### src/rtl/mips_pkg.sv
// Shared definitions for the mips_pipe core: opcodes, instruction classes
// and instruction field helpers.
package mips_pkg;

    localparam logic [5:0] OP_ADD   = 6'b000000;
    localparam logic [5:0] OP_SUB   = 6'b000001;
    localparam logic [5:0] OP_AND   = 6'b000010;
    localparam logic [5:0] OP_OR    = 6'b000011;
    localparam logic [5:0] OP_SLT   = 6'b000100;
    localparam logic [5:0] OP_MUL   = 6'b000101;
    localparam logic [5:0] OP_LW    = 6'b001000;
    localparam logic [5:0] OP_SW    = 6'b001001;
    localparam logic [5:0] OP_ADDI  = 6'b001010;
    localparam logic [5:0] OP_SUBI  = 6'b001011;
    localparam logic [5:0] OP_SLTI  = 6'b001100;
    localparam logic [5:0] OP_BNEQZ = 6'b001101;
    localparam logic [5:0] OP_BEQZ  = 6'b001110;
    localparam logic [5:0] OP_HLT   = 6'b111111;

    // NOP is the encoding-zero class so an all-zero stage register is a bubble
    typedef enum logic [2:0] {
        NOP,
        RR_ALU,
        RM_ALU,
        LOAD,
        STORE,
        BRANCH,
        HALT
    } instr_class_e;

    function automatic logic [5:0] f_opcode(input logic [31:0] ir);
        return ir[31:26];
    endfunction

    function automatic logic [4:0] f_rs(input logic [31:0] ir);
        return ir[25:21];
    endfunction

    function automatic logic [4:0] f_rt(input logic [31:0] ir);
        return ir[20:16];
    endfunction

    function automatic logic [4:0] f_rd(input logic [31:0] ir);
        return ir[15:11];
    endfunction

    function automatic logic [15:0] f_imm(input logic [31:0] ir);
        return ir[15:0];
    endfunction

    // Undefined opcodes fall into HALT
    function automatic instr_class_e op_class(input logic [5:0] op);
        instr_class_e c;
        case (op)
            OP_ADD, OP_SUB, OP_AND, OP_OR, OP_SLT, OP_MUL: c = RR_ALU;
            OP_ADDI, OP_SUBI, OP_SLTI:                     c = RM_ALU;
            OP_LW:                                         c = LOAD;
            OP_SW:                                         c = STORE;
            OP_BNEQZ, OP_BEQZ:                             c = BRANCH;
            default:                                       c = HALT;
        endcase
        return c;
    endfunction

    function automatic logic uses_rs(input instr_class_e c);
        return c inside {RR_ALU, RM_ALU, LOAD, STORE, BRANCH};
    endfunction

    function automatic logic uses_rt(input instr_class_e c);
        return c inside {RR_ALU, STORE};
    endfunction

    function automatic logic writes_reg(input instr_class_e c);
        return c inside {RR_ALU, RM_ALU, LOAD};
    endfunction

endpackage

### src/rtl/mips_regfile.sv
// Architectural register file.
// Ports: clk1; raddr1/rdata1 and raddr2/rdata2 operand reads; dbg_raddr/
// dbg_rdata debug read; we/waddr/wdata single write port. All reads are
// combinational and see a same-cycle write (write-through). r0 reads zero
// and ignores writes; indices alias modulo REG_N. Contents are not reset.
module mips_regfile #(
    parameter int unsigned DATA_W = 32,
    parameter int unsigned REG_N  = 32
) (
    input  logic              clk1,
    input  logic [4:0]        raddr1,
    input  logic [4:0]        raddr2,
    input  logic [4:0]        dbg_raddr,
    output logic [DATA_W-1:0] rdata1,
    output logic [DATA_W-1:0] rdata2,
    output logic [DATA_W-1:0] dbg_rdata,
    input  logic              we,
    input  logic [4:0]        waddr,
    input  logic [DATA_W-1:0] wdata
);
    localparam int unsigned RW = $clog2(REG_N);

    logic [DATA_W-1:0] regs [REG_N];
    logic [RW-1:0]     wa, a1, a2, ad;
    logic              wr_ok;

    assign wa    = RW'(waddr);
    assign a1    = RW'(raddr1);
    assign a2    = RW'(raddr2);
    assign ad    = RW'(dbg_raddr);
    assign wr_ok = we && (wa != '0);

    // Storage write
    always_ff @(posedge clk1) begin
        if (wr_ok) begin
            regs[wa] <= wdata;
        end
    end

    // Reads with write-through bypass and hardwired r0
    always_comb begin
        rdata1    = '0;
        rdata2    = '0;
        dbg_rdata = '0;
        if (a1 != '0) rdata1    = (wr_ok && wa == a1) ? wdata : regs[a1];
        if (a2 != '0) rdata2    = (wr_ok && wa == a2) ? wdata : regs[a2];
        if (ad != '0) dbg_rdata = (wr_ok && wa == ad) ? wdata : regs[ad];
    end

endmodule

### src/rtl/mips_pipe.sv
// Five-stage single-clock MIPS32 integer pipeline (IF, ID, EX, MEM, WB).
// Ports: clk1/rst (async active-high); imem_addr/imem_rdata instruction
// fetch; dmem_addr/dmem_wdata/dmem_we/dmem_rdata data memory from MEM;
// halted (sticky, HLT retired); retired (retired instruction count);
// dbg_raddr/dbg_rdata combinational debug register read.
module mips_pipe
    import mips_pkg::*;
#(
    parameter int unsigned DATA_W   = 32,
    parameter int unsigned REG_N    = 32,
    parameter int unsigned IMEM_AW  = 10,
    parameter int unsigned DMEM_AW  = 10,
    parameter int unsigned PC_RESET = 0
) (
    input  logic               clk1,
    input  logic               rst,
    output logic [IMEM_AW-1:0] imem_addr,
    input  logic [31:0]        imem_rdata,
    output logic [DMEM_AW-1:0] dmem_addr,
    output logic [DATA_W-1:0]  dmem_wdata,
    output logic               dmem_we,
    input  logic [DATA_W-1:0]  dmem_rdata,
    output logic               halted,
    output logic [31:0]        retired,
    input  logic [4:0]         dbg_raddr,
    output logic [DATA_W-1:0]  dbg_rdata
);
    localparam int unsigned RW = $clog2(REG_N);

    typedef struct packed {
        logic               valid;
        logic [31:0]        ir;
        logic [IMEM_AW-1:0] npc;
    } ifid_t;

    typedef struct packed {
        logic               valid;
        instr_class_e       cls;
        logic [5:0]         op;
        logic [RW-1:0]      rs;
        logic [RW-1:0]      rt;
        logic [RW-1:0]      dst;
        logic               wen;
        logic [DATA_W-1:0]  a;
        logic [DATA_W-1:0]  b;
        logic [DATA_W-1:0]  imm;
        logic [IMEM_AW-1:0] npc;
    } idex_t;

    typedef struct packed {
        logic              valid;
        instr_class_e      cls;
        logic [RW-1:0]     dst;
        logic              wen;
        logic [DATA_W-1:0] alu;
        logic [DATA_W-1:0] b;
    } exmem_t;

    typedef struct packed {
        logic              valid;
        instr_class_e      cls;
        logic [RW-1:0]     dst;
        logic              wen;
        logic [DATA_W-1:0] res;
    } memwb_t;

    logic [IMEM_AW-1:0] pc_q, pc_d;
    ifid_t              ifid_q, ifid_d;
    idex_t              idex_q, idex_d;
    exmem_t             exmem_q, exmem_d;
    memwb_t             memwb_q, memwb_d;
    logic               halted_d;
    logic [31:0]        retired_d;

    // ID stage decode and register read
    instr_class_e      id_cls;
    logic [RW-1:0]     id_rs, id_rt, id_dst;
    logic [DATA_W-1:0] rf_rdata1, rf_rdata2;
    idex_t             id_pkt;

    mips_regfile #(
        .DATA_W (DATA_W),
        .REG_N  (REG_N)
    ) u_regfile (
        .clk1      (clk1),
        .raddr1    (f_rs(ifid_q.ir)),
        .raddr2    (f_rt(ifid_q.ir)),
        .dbg_raddr (dbg_raddr),
        .rdata1    (rf_rdata1),
        .rdata2    (rf_rdata2),
        .dbg_rdata (dbg_rdata),
        .we        (memwb_q.valid && memwb_q.wen && !halted),
        .waddr     (5'(memwb_q.dst)),
        .wdata     (memwb_q.res)
    );

    always_comb begin
        id_cls = ifid_q.valid ? op_class(f_opcode(ifid_q.ir)) : NOP;
        id_rs  = RW'(f_rs(ifid_q.ir));
        id_rt  = RW'(f_rt(ifid_q.ir));
        id_dst = (id_cls == RR_ALU) ? RW'(f_rd(ifid_q.ir)) : id_rt;

        id_pkt       = '0;
        id_pkt.valid = ifid_q.valid;
        id_pkt.cls   = id_cls;
        id_pkt.op    = f_opcode(ifid_q.ir);
        id_pkt.rs    = id_rs;
        id_pkt.rt    = id_rt;
        id_pkt.dst   = id_dst;
        id_pkt.wen   = ifid_q.valid && writes_reg(id_cls) && (id_dst != '0);
        id_pkt.a     = rf_rdata1;
        id_pkt.b     = rf_rdata2;
        id_pkt.imm   = DATA_W'($signed(f_imm(ifid_q.ir)));
        id_pkt.npc   = ifid_q.npc;
    end

    // EX operand forwarding: EX/MEM (non-load) first, then MEM/WB
    logic [DATA_W-1:0] ex_a, ex_b;
    logic              fwd_em_ok, fwd_mw_ok;

    assign fwd_em_ok = exmem_q.valid && exmem_q.wen && (exmem_q.cls != LOAD);
    assign fwd_mw_ok = memwb_q.valid && memwb_q.wen;

    always_comb begin
        ex_a = idex_q.a;
        ex_b = idex_q.b;
        if (fwd_em_ok && exmem_q.dst == idex_q.rs)      ex_a = exmem_q.alu;
        else if (fwd_mw_ok && memwb_q.dst == idex_q.rs) ex_a = memwb_q.res;
        if (fwd_em_ok && exmem_q.dst == idex_q.rt)      ex_b = exmem_q.alu;
        else if (fwd_mw_ok && memwb_q.dst == idex_q.rt) ex_b = memwb_q.res;
    end

    // EX ALU and branch resolution
    logic [DATA_W-1:0]  ex_alu;
    logic               ex_taken;
    logic [IMEM_AW-1:0] ex_target;

    always_comb begin
        ex_alu = '0;
        case (idex_q.cls)
            RR_ALU: begin
                case (idex_q.op)
                    OP_ADD:  ex_alu = ex_a + ex_b;
                    OP_SUB:  ex_alu = ex_a - ex_b;
                    OP_AND:  ex_alu = ex_a & ex_b;
                    OP_OR:   ex_alu = ex_a | ex_b;
                    OP_SLT:  ex_alu = DATA_W'($signed(ex_a) < $signed(ex_b));
                    OP_MUL:  ex_alu = ex_a * ex_b;
                    default: ex_alu = '0;
                endcase
            end
            RM_ALU: begin
                case (idex_q.op)
                    OP_ADDI: ex_alu = ex_a + idex_q.imm;
                    OP_SUBI: ex_alu = ex_a - idex_q.imm;
                    OP_SLTI: ex_alu = DATA_W'($signed(ex_a) < $signed(idex_q.imm));
                    default: ex_alu = '0;
                endcase
            end
            LOAD, STORE: ex_alu = ex_a + idex_q.imm;
            default:     ex_alu = '0;
        endcase

        ex_taken  = idex_q.valid && (idex_q.cls == BRANCH) &&
                    ((idex_q.op == OP_BEQZ) ? (ex_a == '0) : (ex_a != '0));
        ex_target = idex_q.npc + IMEM_AW'(idex_q.imm);
    end

    // Hazards: load-use interlock and fetch freeze while any HLT is in flight
    logic load_use, halt_seen;

    assign load_use  = idex_q.valid && (idex_q.cls == LOAD) &&
                       ((uses_rs(id_cls) && id_rs == idex_q.dst) ||
                        (uses_rt(id_cls) && id_rt == idex_q.dst));
    assign halt_seen = (id_cls == HALT) ||
                       (idex_q.valid  && idex_q.cls  == HALT) ||
                       (exmem_q.valid && exmem_q.cls == HALT) ||
                       (memwb_q.valid && memwb_q.cls == HALT);

    // Next-state: everything holds once halted
    always_comb begin
        pc_d      = pc_q;
        ifid_d    = ifid_q;
        idex_d    = idex_q;
        exmem_d   = exmem_q;
        memwb_d   = memwb_q;
        halted_d  = halted;
        retired_d = retired;

        if (!halted) begin
            exmem_d.valid = idex_q.valid;
            exmem_d.cls   = idex_q.cls;
            exmem_d.dst   = idex_q.dst;
            exmem_d.wen   = idex_q.wen;
            exmem_d.alu   = ex_alu;
            exmem_d.b     = ex_b;

            memwb_d.valid = exmem_q.valid;
            memwb_d.cls   = exmem_q.cls;
            memwb_d.dst   = exmem_q.dst;
            memwb_d.wen   = exmem_q.wen;
            memwb_d.res   = (exmem_q.cls == LOAD) ? dmem_rdata : exmem_q.alu;

            if (memwb_q.valid) retired_d = retired + 32'd1;
            if (memwb_q.valid && memwb_q.cls == HALT) halted_d = 1'b1;

            // Taken branch beats both the interlock and the HLT freeze
            if (ex_taken) begin
                pc_d   = ex_target;
                ifid_d = '0;
                idex_d = '0;
            end else if (load_use) begin
                idex_d = '0;
            end else if (halt_seen) begin
                ifid_d = '0;
                idex_d = id_pkt;
            end else begin
                pc_d         = pc_q + IMEM_AW'(1);
                ifid_d.valid = 1'b1;
                ifid_d.ir    = imem_rdata;
                ifid_d.npc   = pc_q + IMEM_AW'(1);
                idex_d       = id_pkt;
            end
        end
    end

    // State registers
    always_ff @(posedge clk1 or posedge rst) begin
        if (rst) begin
            pc_q    <= IMEM_AW'(PC_RESET);
            ifid_q  <= '0;
            idex_q  <= '0;
            exmem_q <= '0;
            memwb_q <= '0;
            halted  <= 1'b0;
            retired <= '0;
        end else begin
            pc_q    <= pc_d;
            ifid_q  <= ifid_d;
            idex_q  <= idex_d;
            exmem_q <= exmem_d;
            memwb_q <= memwb_d;
            halted  <= halted_d;
            retired <= retired_d;
        end
    end

    assign imem_addr  = pc_q;
    assign dmem_addr  = DMEM_AW'(exmem_q.alu);
    assign dmem_wdata = exmem_q.b;
    assign dmem_we    = exmem_q.valid && (exmem_q.cls == STORE) && !halted;

endmodule

### config.mk
export PLATFORM = ihp-sg13g2
export DESIGN_NAME = mips_pipe
export DESIGN_NICKNAME = d
export VERILOG_FILES = /design/src/rtl/mips_pkg.sv /design/src/rtl/mips_regfile.sv /design/src/rtl/mips_pipe.sv
export SDC_FILE = /design/constraint.sdc
export NUM_CORES = 2
export LEC_CHECK = 0
export ABC_AREA = 1
export BUFFER_PORTS_ARGS = -buffer_cell sg13g2_buf_2
export CORE_MARGIN = 20
export CORE_UTILIZATION = 50
export CTS_BUF_LIST = sg13g2_buf_16
export DETAILED_ROUTE_END_ITERATION = 7
export GPL_TIMING_DRIVEN = 1
export HOLD_SLACK_MARGIN = 0.15
export PLACE_DENSITY = 0.69
export RECOVER_POWER = 25
export SLEW_MARGIN = 15
export SYNTH_ARGS = -nofsm -noshare
export SYNTH_HDL_FRONTEND = slang
export SYNTH_SLANG_ARGS = --single-unit
### constraint.sdc
create_clock -name clk1 -period 7.7 [get_ports clk1]
set_input_delay 0.385 -clock clk1 [delete_from_list [all_inputs] [get_ports clk1]]
set_output_delay 0.385 -clock clk1 [all_outputs]
set_load 0.1 [all_outputs]
# Word level (Yosys, flattened, before mapping)
# Memory sizes are Yosys's and may differ from the RTL's.
# Index checks and enable logic that the tools add are counted.
[word_totals] output_inout_bits=118 mem_count=2 word_cells=156 ramBits=1024 regBits=334 inputBits=71 mem_bits_ro=48
[op_classes] n_mux=30 bitwise=3 order_cmp=2 mul=1 eq_ne=37 add_sub_neg=7 n_reduce_logical=46
[memory_table] name="u_regfile.regs" words=32 width=32 rd=3 rd_ports_with_merged_regs=0 wr=1 line_no="mips_regfile.sv:23" source="logic [DATA_W-1:0] regs [REG_N];"
[memory_table] name="(no name shown)" words=16 width=3 rd=1 rd_ports_with_merged_regs=0 wr=0 line_no="mips_pkg.sv:54" source="case (op)"
[ops] operator="$mux W32" count=11
[ops] operator="$mux W132" count=2
[ops] operator="$pmux W32 S3" count=2
[ops] operator="$pmux W32 S6" count=1
[ops] operator="$mux W43" count=3
[ops] operator="$add A32 B32 Y32" count=2
[ops] operator="$lt A32 B32 Y1" count=2
[ops] operator="$sub A32 B32 Y32" count=2
[ops] operator="$eq A5 B5 Y1" count=9
[ops] operator="$add A32 B1 Y32 const B" count=1
[ops] operator="$and A32 B32 Y32" count=1
[ops] operator="$logic_not A32 Y1" count=1
[ops] operator="$mul A32 B32 Y32" count=1
[ops] operator="$or A32 B32 Y32" count=1
[ops] operator="$reduce_bool A32 Y1" count=1
[ops] operator="$mux W10" count=3
[ops] operator="$reduce_bool A5 Y1" count=6
[ops] operator="$eq A3 B3 Y1 const B" count=9
[ops] operator="$logic_and A1 B1 Y1" count=25
[ops] operator="$eq A6 B4 Y1 const B" count=4
[ops] operator="$eq A3 B2 Y1 const B" count=5
[ops] operator="$eq A6 B2 Y1 const B" count=2
[ops] operator="$eq A6 B3 Y1 const B" count=2
[ops] operator="$add A10 B1 Y10 const B" count=1
[ops] operator="18 further kinds" count=29

# Longest topological paths before layout
[depth] ltp_word=10 depth_mapped=74

# Modules after synthesis
# A second synthesis with hierarchy kept.
[hier_totals] cells_unflattened=16541 hier_area_um2=207493.4
[modules_own_cells] module="mips_regfile" area_each_um2=132433.8 n_inst=1 cells_per_inst=10173
[modules_own_cells] module="mips_pipe" area_each_um2=75059.6 n_inst=1 cells_per_inst=6368

# Worst setup path before layout
# No wires, ideal clock.
[synth_timing] kind="flip-flop to flip-flop" startpoint="register exmem_q[71] (netlist name)" endpoint="register exmem_q[63] (netlist name)" path_stages_with_launch=52 setup_time_ns=0.122 n_path_buf=10 setup_slack_ns=3.119 arrival_time_ns=4.459 required_time_ns=7.578 cell_sequence="dfrbpq_1 > buf_8 > nand3_1 > buf_8 > nand3_1 > nor2_1 > nand2_2 > buf_8 > inv_8 > buf_16 > buf_16 > buf_8 > a21oi_1 > a22oi_1 > buf_4 > buf_4 > nand2_1 > xor2_1 > [... 16 more ...] > nand2b_1 > buf_2 > nor2_1 > nand2_2 > nand2_2 > nand2_1 > nand2_2 > nand2_2 > nand2_2 > nand2_2 > nand2_1 > nand2_2 > nand2_1 > nand2_1 > nand3_1 > nand2_1 > nand2_1 > a21oi_2"
[synth_between] elab_chain_cells=7 elab_cells_between_ends=16 cone_classes="add/sub: 4; mul: 1; eq/ne: 1; mux: 5; bitwise: 2; reduce/logical: 3"
[synth_rtl] element="from (decl)" line_no="mips_pipe.sv:70" source="exmem_t exmem_q, exmem_d;"
[synth_rtl] element="from (signal assigned)" line_no="mips_pipe.sv:241" source="exmem_q <= exmem_d;"
[synth_rtl] element="$ne A3 B2 Y1 *" line_no="mips_pipe.sv:121" source="assign fwd_em_ok = exmem_q.valid && exmem_q.wen && (exmem_q.cls != LOAD);"
[synth_rtl] element="$logic_and A1 B1 Y1 *" line_no="mips_pipe.sv:121"
[synth_rtl] element="$logic_and A1 B1 Y1 (on tied branches)" line_no="mips_pipe.sv:127, mips_pipe.sv:129"
[synth_rtl] element="$mux W32 (on tied branches)" line_no="mips_pipe.sv:127, mips_pipe.sv:129"
[synth_rtl] element="$mul A32 B32 Y32, or another cell as far along" line_no="mips_pipe.sv:148" source="OP_MUL: ex_alu = ex_a * ex_b;"
[synth_rtl] element="$pmux W32 S6 or $pmux W32 S3 (tied branches)" line_no="mips_pipe.sv:142, mips_pipe.sv:153"
[synth_rtl] element="$pmux W32 S3 *" line_no="mips_pipe.sv:140" source="case (idex_q.cls)"
# Mark *: on every way between the ends. The rest lies on a longest branch, timed or not.
# A chain may end at the register's enable or synchronous reset.

# Final worst setup path
[layout_timing] startpoint="register exmem_q[72] (netlist name)" endpoint="register exmem_q (netlist bit dmem_addr[0])"
[layout_between] elab_chain_cells=7 elab_cells_between_ends=18 cone_classes="add/sub: 4; mul: 1; order compare: 2; eq/ne: 1; mux: 5; bitwise: 2; reduce/logical: 3"
[layout_rtl] element="$ne A3 B2 Y1 *" line_no="mips_pipe.sv:121"
[layout_rtl] element="$logic_and A1 B1 Y1 *" line_no="mips_pipe.sv:121"
[layout_rtl] element="$logic_and A1 B1 Y1 (on tied branches)" line_no="mips_pipe.sv:127, mips_pipe.sv:129"
[layout_rtl] element="$mux W32 (on tied branches)" line_no="mips_pipe.sv:127, mips_pipe.sv:129"
[layout_rtl] element="$mul A32 B32 Y32, or another cell as far along" line_no="mips_pipe.sv:148"
[layout_rtl] element="$pmux W32 S6 or $pmux W32 S3 (tied branches)" line_no="mips_pipe.sv:142, mips_pipe.sv:153"
[layout_rtl] element="$pmux W32 S3 *" line_no="mips_pipe.sv:140"
# Marks and branches as above.

==> impl_metrics.tcl <==
set metrics [dict create \
    status "finished, violations left" \
    violations "max-fanout violations" \
    grt.overflow.total 0 \
    critPathRequiredTime_ns 8.00 \
    cts_tree "built" \
    nets 17281 \
    cts_htree_levels 5 \
    viasPerCell 6.911 \
    relSlewSlack 0.6000 \
    antenna_found_initial 3 \
    crit_buf_inv 8 \
    place_area_um2 198900 \
    cp-start-kind "flop" \
    dieWidth_um 663.2 \
    power_frac_clock 0.136 \
    switching_share 0.4630 \
    synth.distinct_cells 37 \
    synthTopCellsByArea "dfrbpq_1, o21ai_1, nand2_1" \
    drv_cap 0 \
    place_inst 16969 \
    grt_max_degree 17 \
    crit_path_max_fanout 8 \
    drt_iter0_markers 11549 \
    cts.sinks 1310 \
    synth_commonest_cells "o21ai_1, nand2_1, buf_1, a21oi_1, dfrbpq_1" \
    post_cts.repair.setup_buffers 0 \
    n_tap_cell 0 \
    gp_congestion 0.6003 \
    holdCritPathClass "in2reg" \
    drc_errors 0 \
    ys_seq_area_frac 0.3305 \
    synthCells 16114 \
    fin_tns_setup_ns 0 \
    arrival_ns 6.83 \
    ios 189 \
    fin_crit_ns 6.521 \
    fin_worst_skew_ns 0.04589 \
    cts_hold_buf 26 \
    fp.dieH_um 663.2 \
    rsz0062_at_grt "no" \
    crit_type "reg2reg" \
    cp-end-kind "flop" \
    power_frac_seq 0.267 \
    cts_buffer_depth 4 \
    netlist_area_um2 194200 \
    max-vdd-ir-drop_mv 69.85 \
    setup_viol 0 \
    routed_wl_mm 621.9 \
    port_buffers 188 \
    dp_hpwl_mm 500.1 \
    cts_made_buffers 213 \
    synth_top_area_share 0.3305 \
    syn_to_final_growth_pct 7.670 \
    grt_pass1_wl_mm 871.5 \
    track_usage 0.1737 \
    yosysMostFrequentCell "o21ai_1" \
    hold_viol 0 \
    routed-via-count 118992 \
    hold_slack_ns 0.2637 \
    power_density_nw_per_um2 225.1 \
    pwr-share-comb 0.597 \
    cpMostUsedCell "nand2_1" \
    num-fill-cells 22852 \
    ctsResizeCount 0 \
    core_um2 386200 \
    post_drt_wl_per_cell_um 36.12 \
    ant_nets 0 \
    placementRows 164 \
    initial_core_util 0.5028 \
    synthFlopType "dfrbpq_1" \
    period_share 0.8469 \
    postLayoutSetupSlackWorst_ns 1.179 \
    power.internal_mw 25.27 \
    syn_area_per_cell_um2 12.05 \
    first_global_vias 107843 \
    yosysWarnings 2 \
    cts.clk_slew.worst_paths_ns 0.03 \
    final_area_um2 209100 \
    pre_cts_ws_ns 1.511 \
    dr.pass1.iters 5 \
    fmax_mhz 153.4 \
    finalMaxSlewViolations 0 \
    worst_pin_slew_ns 1.003 \
    die_area_um2 439800 \
    ys_ff_latch 1310 \
    power_switching_mw 21.80 \
    synth.largest_area_cell "dfrbpq_1" \
    p_leak_nw 11890 \
    drv_fanout 3 \
    path_delay_family "simple AND/OR/NAND/NOR gates" \
    root_buffer "buf_16" \
    insertion_delay_ns 0.47 \
    drive_above_1_share 0.03102 \
    cp_slowest_cell "nand3_1" \
    fin_cells 17218 \
    slowest_delay_ns 0.26 \
]
==> cell usage in the layout (no fill, tap or decap), types with 5 or more instances in the layout <==
| cell | count |
|---|---|
| a21o_1 | 257 |
| nand2_1 | 2603 |
| inv_4 | 12 |
| xor2_1 | 525 |
| tiehi | 992 |
| dfrbpq_1 | 1310 |
| nand4_1 | 121 |
| buf_1 | 1787 |
| inv_8 | 7 |
| nand3_1 | 987 |
| dlygate4sd3_1 | 26 |
| mux2_1 | 17 |
| a21oi_1 | 1757 |
| o21ai_1 | 2664 |
| inv_2 | 21 |
| and3_1 | 15 |
| buf_2 | 108 |
| nor2b_1 | 136 |
| nand2b_2 | 8 |
| nor2_1 | 929 |
| nor2_2 | 29 |
| or2_1 | 9 |
| buf_16 | 217 |
| a221oi_1 | 151 |
| nand3b_1 | 64 |
| nor4_1 | 23 |
| antennanp | 5 |
| xnor2_1 | 416 |
| and2_1 | 126 |
| nand2_2 | 107 |
| nand2b_1 | 177 |
| a22oi_1 | 224 |
| inv_1 | 1231 |
| a21oi_2 | 24 |
| nor3_1 | 130 |
==> sequential cells by signal, indices dropped and copies added, names as in the netlist <==
register,flops
halted,1
retired,32
imem_addr,10
memwb_q,42
u_regfile.regs,992
id_pkt,43
exmem_q,32
dmem_wdata,32
idex_q,116
dmem_addr,10
==> per-stage QoR <==
stage	total power, mW	util
floorplan	33.39	-
global placement	39.62	0.5151
detailed placement	39.86	0.5151
CTS	46.28	0.5417
global route	49.64	0.5413
finish	47.07	0.5413
==> logic make-up after synthesis <==
kind of cell | synth area share
and+or+nand+nor | 0.2268
xor gates and xnor gates | 0.07034
buffers and inverters | 0.1218
muxes | 0.001588
AOI/OAI and AO/OA | 0.2490
DFF | 0.3305
other | 0.00003738
==> layout make-up <==
cell class / count / area (um2) / area share
multi-input combinational: 11502 / 106400 / 0.5087
clock inverter: 1 / 7.258 / 0.00003471
timing repair buffer: 1921 / 14370 / 0.06875
sequential: 1310 / 64180 / 0.3069
inverter: 1270 / 7103 / 0.03397
antenna: 5 / 27.22 / 0.0001302
clock buffer: 217 / 9843 / 0.04708
tie: 992 / 7200 / 0.03443
==> path summary, 6_finish.rpt <==
| check | from | endpoint | slack [ns] | cells past startpoint |
|---|---|---|---|---|
| worst max-delay path | exmem_q[72]$_DFFE_PP0N_ | dmem_addr[0]$_DFFE_PP0N_ | 1.18 | 56 |
| worst min-delay path | dmem_rdata[10] | memwb_q[10]$_DFFE_PP0N_ | 0.26 | 3 |
| worst max register to register | exmem_q[72]$_DFFE_PP0N_ | dmem_addr[0]$_DFFE_PP0N_ | 1.18 | 56 |
| worst min register to register | retired[31]$_DFFE_PP0P_ | retired[31]$_DFFE_PP0P_ | 0.28 | 1 |
| max in group asynchronous | rst | dmem_wdata[3]$_DFFE_PP0N_ | 5.83 | 7 |
| min in group asynchronous | rst | exmem_q[58]$_DFFE_PP0N_ | 0.49 | 2 |
==> tightest hold or removal path, cell delays in order <==
cell     delay (ns)
buf_2          0.05
a21oi_1        0.13
a22oi_1        0.08
==> power groups by stage <==
stage / logic [mW] / registers (mW) / clock network [mW]
3_3_place_gp: 27.0 / 12.6 / 0
3_5_place_dp: 27.3 / 12.6 / 0
4_1_cts: 27.4 / 12.5 / 6.35
2_1_floorplan: 21.3 / 12.1 / 0
6_report: 28.1 / 12.6 / 6.41
5_1_grt: 30.4 / 12.7 / 6.60
==> layer usage <==
metal,wire (um),track usage,share of wire,vias up
Metal1,-,-,-,55055
Metal2,255600,0.3850,0.41,55431
Metal3,281800,0.2902,0.45,8011
Metal4,77860,0.02637,0.13,495
Metal5,6606,0.003176,0.011,-
(Power assumes the default switching activity.)
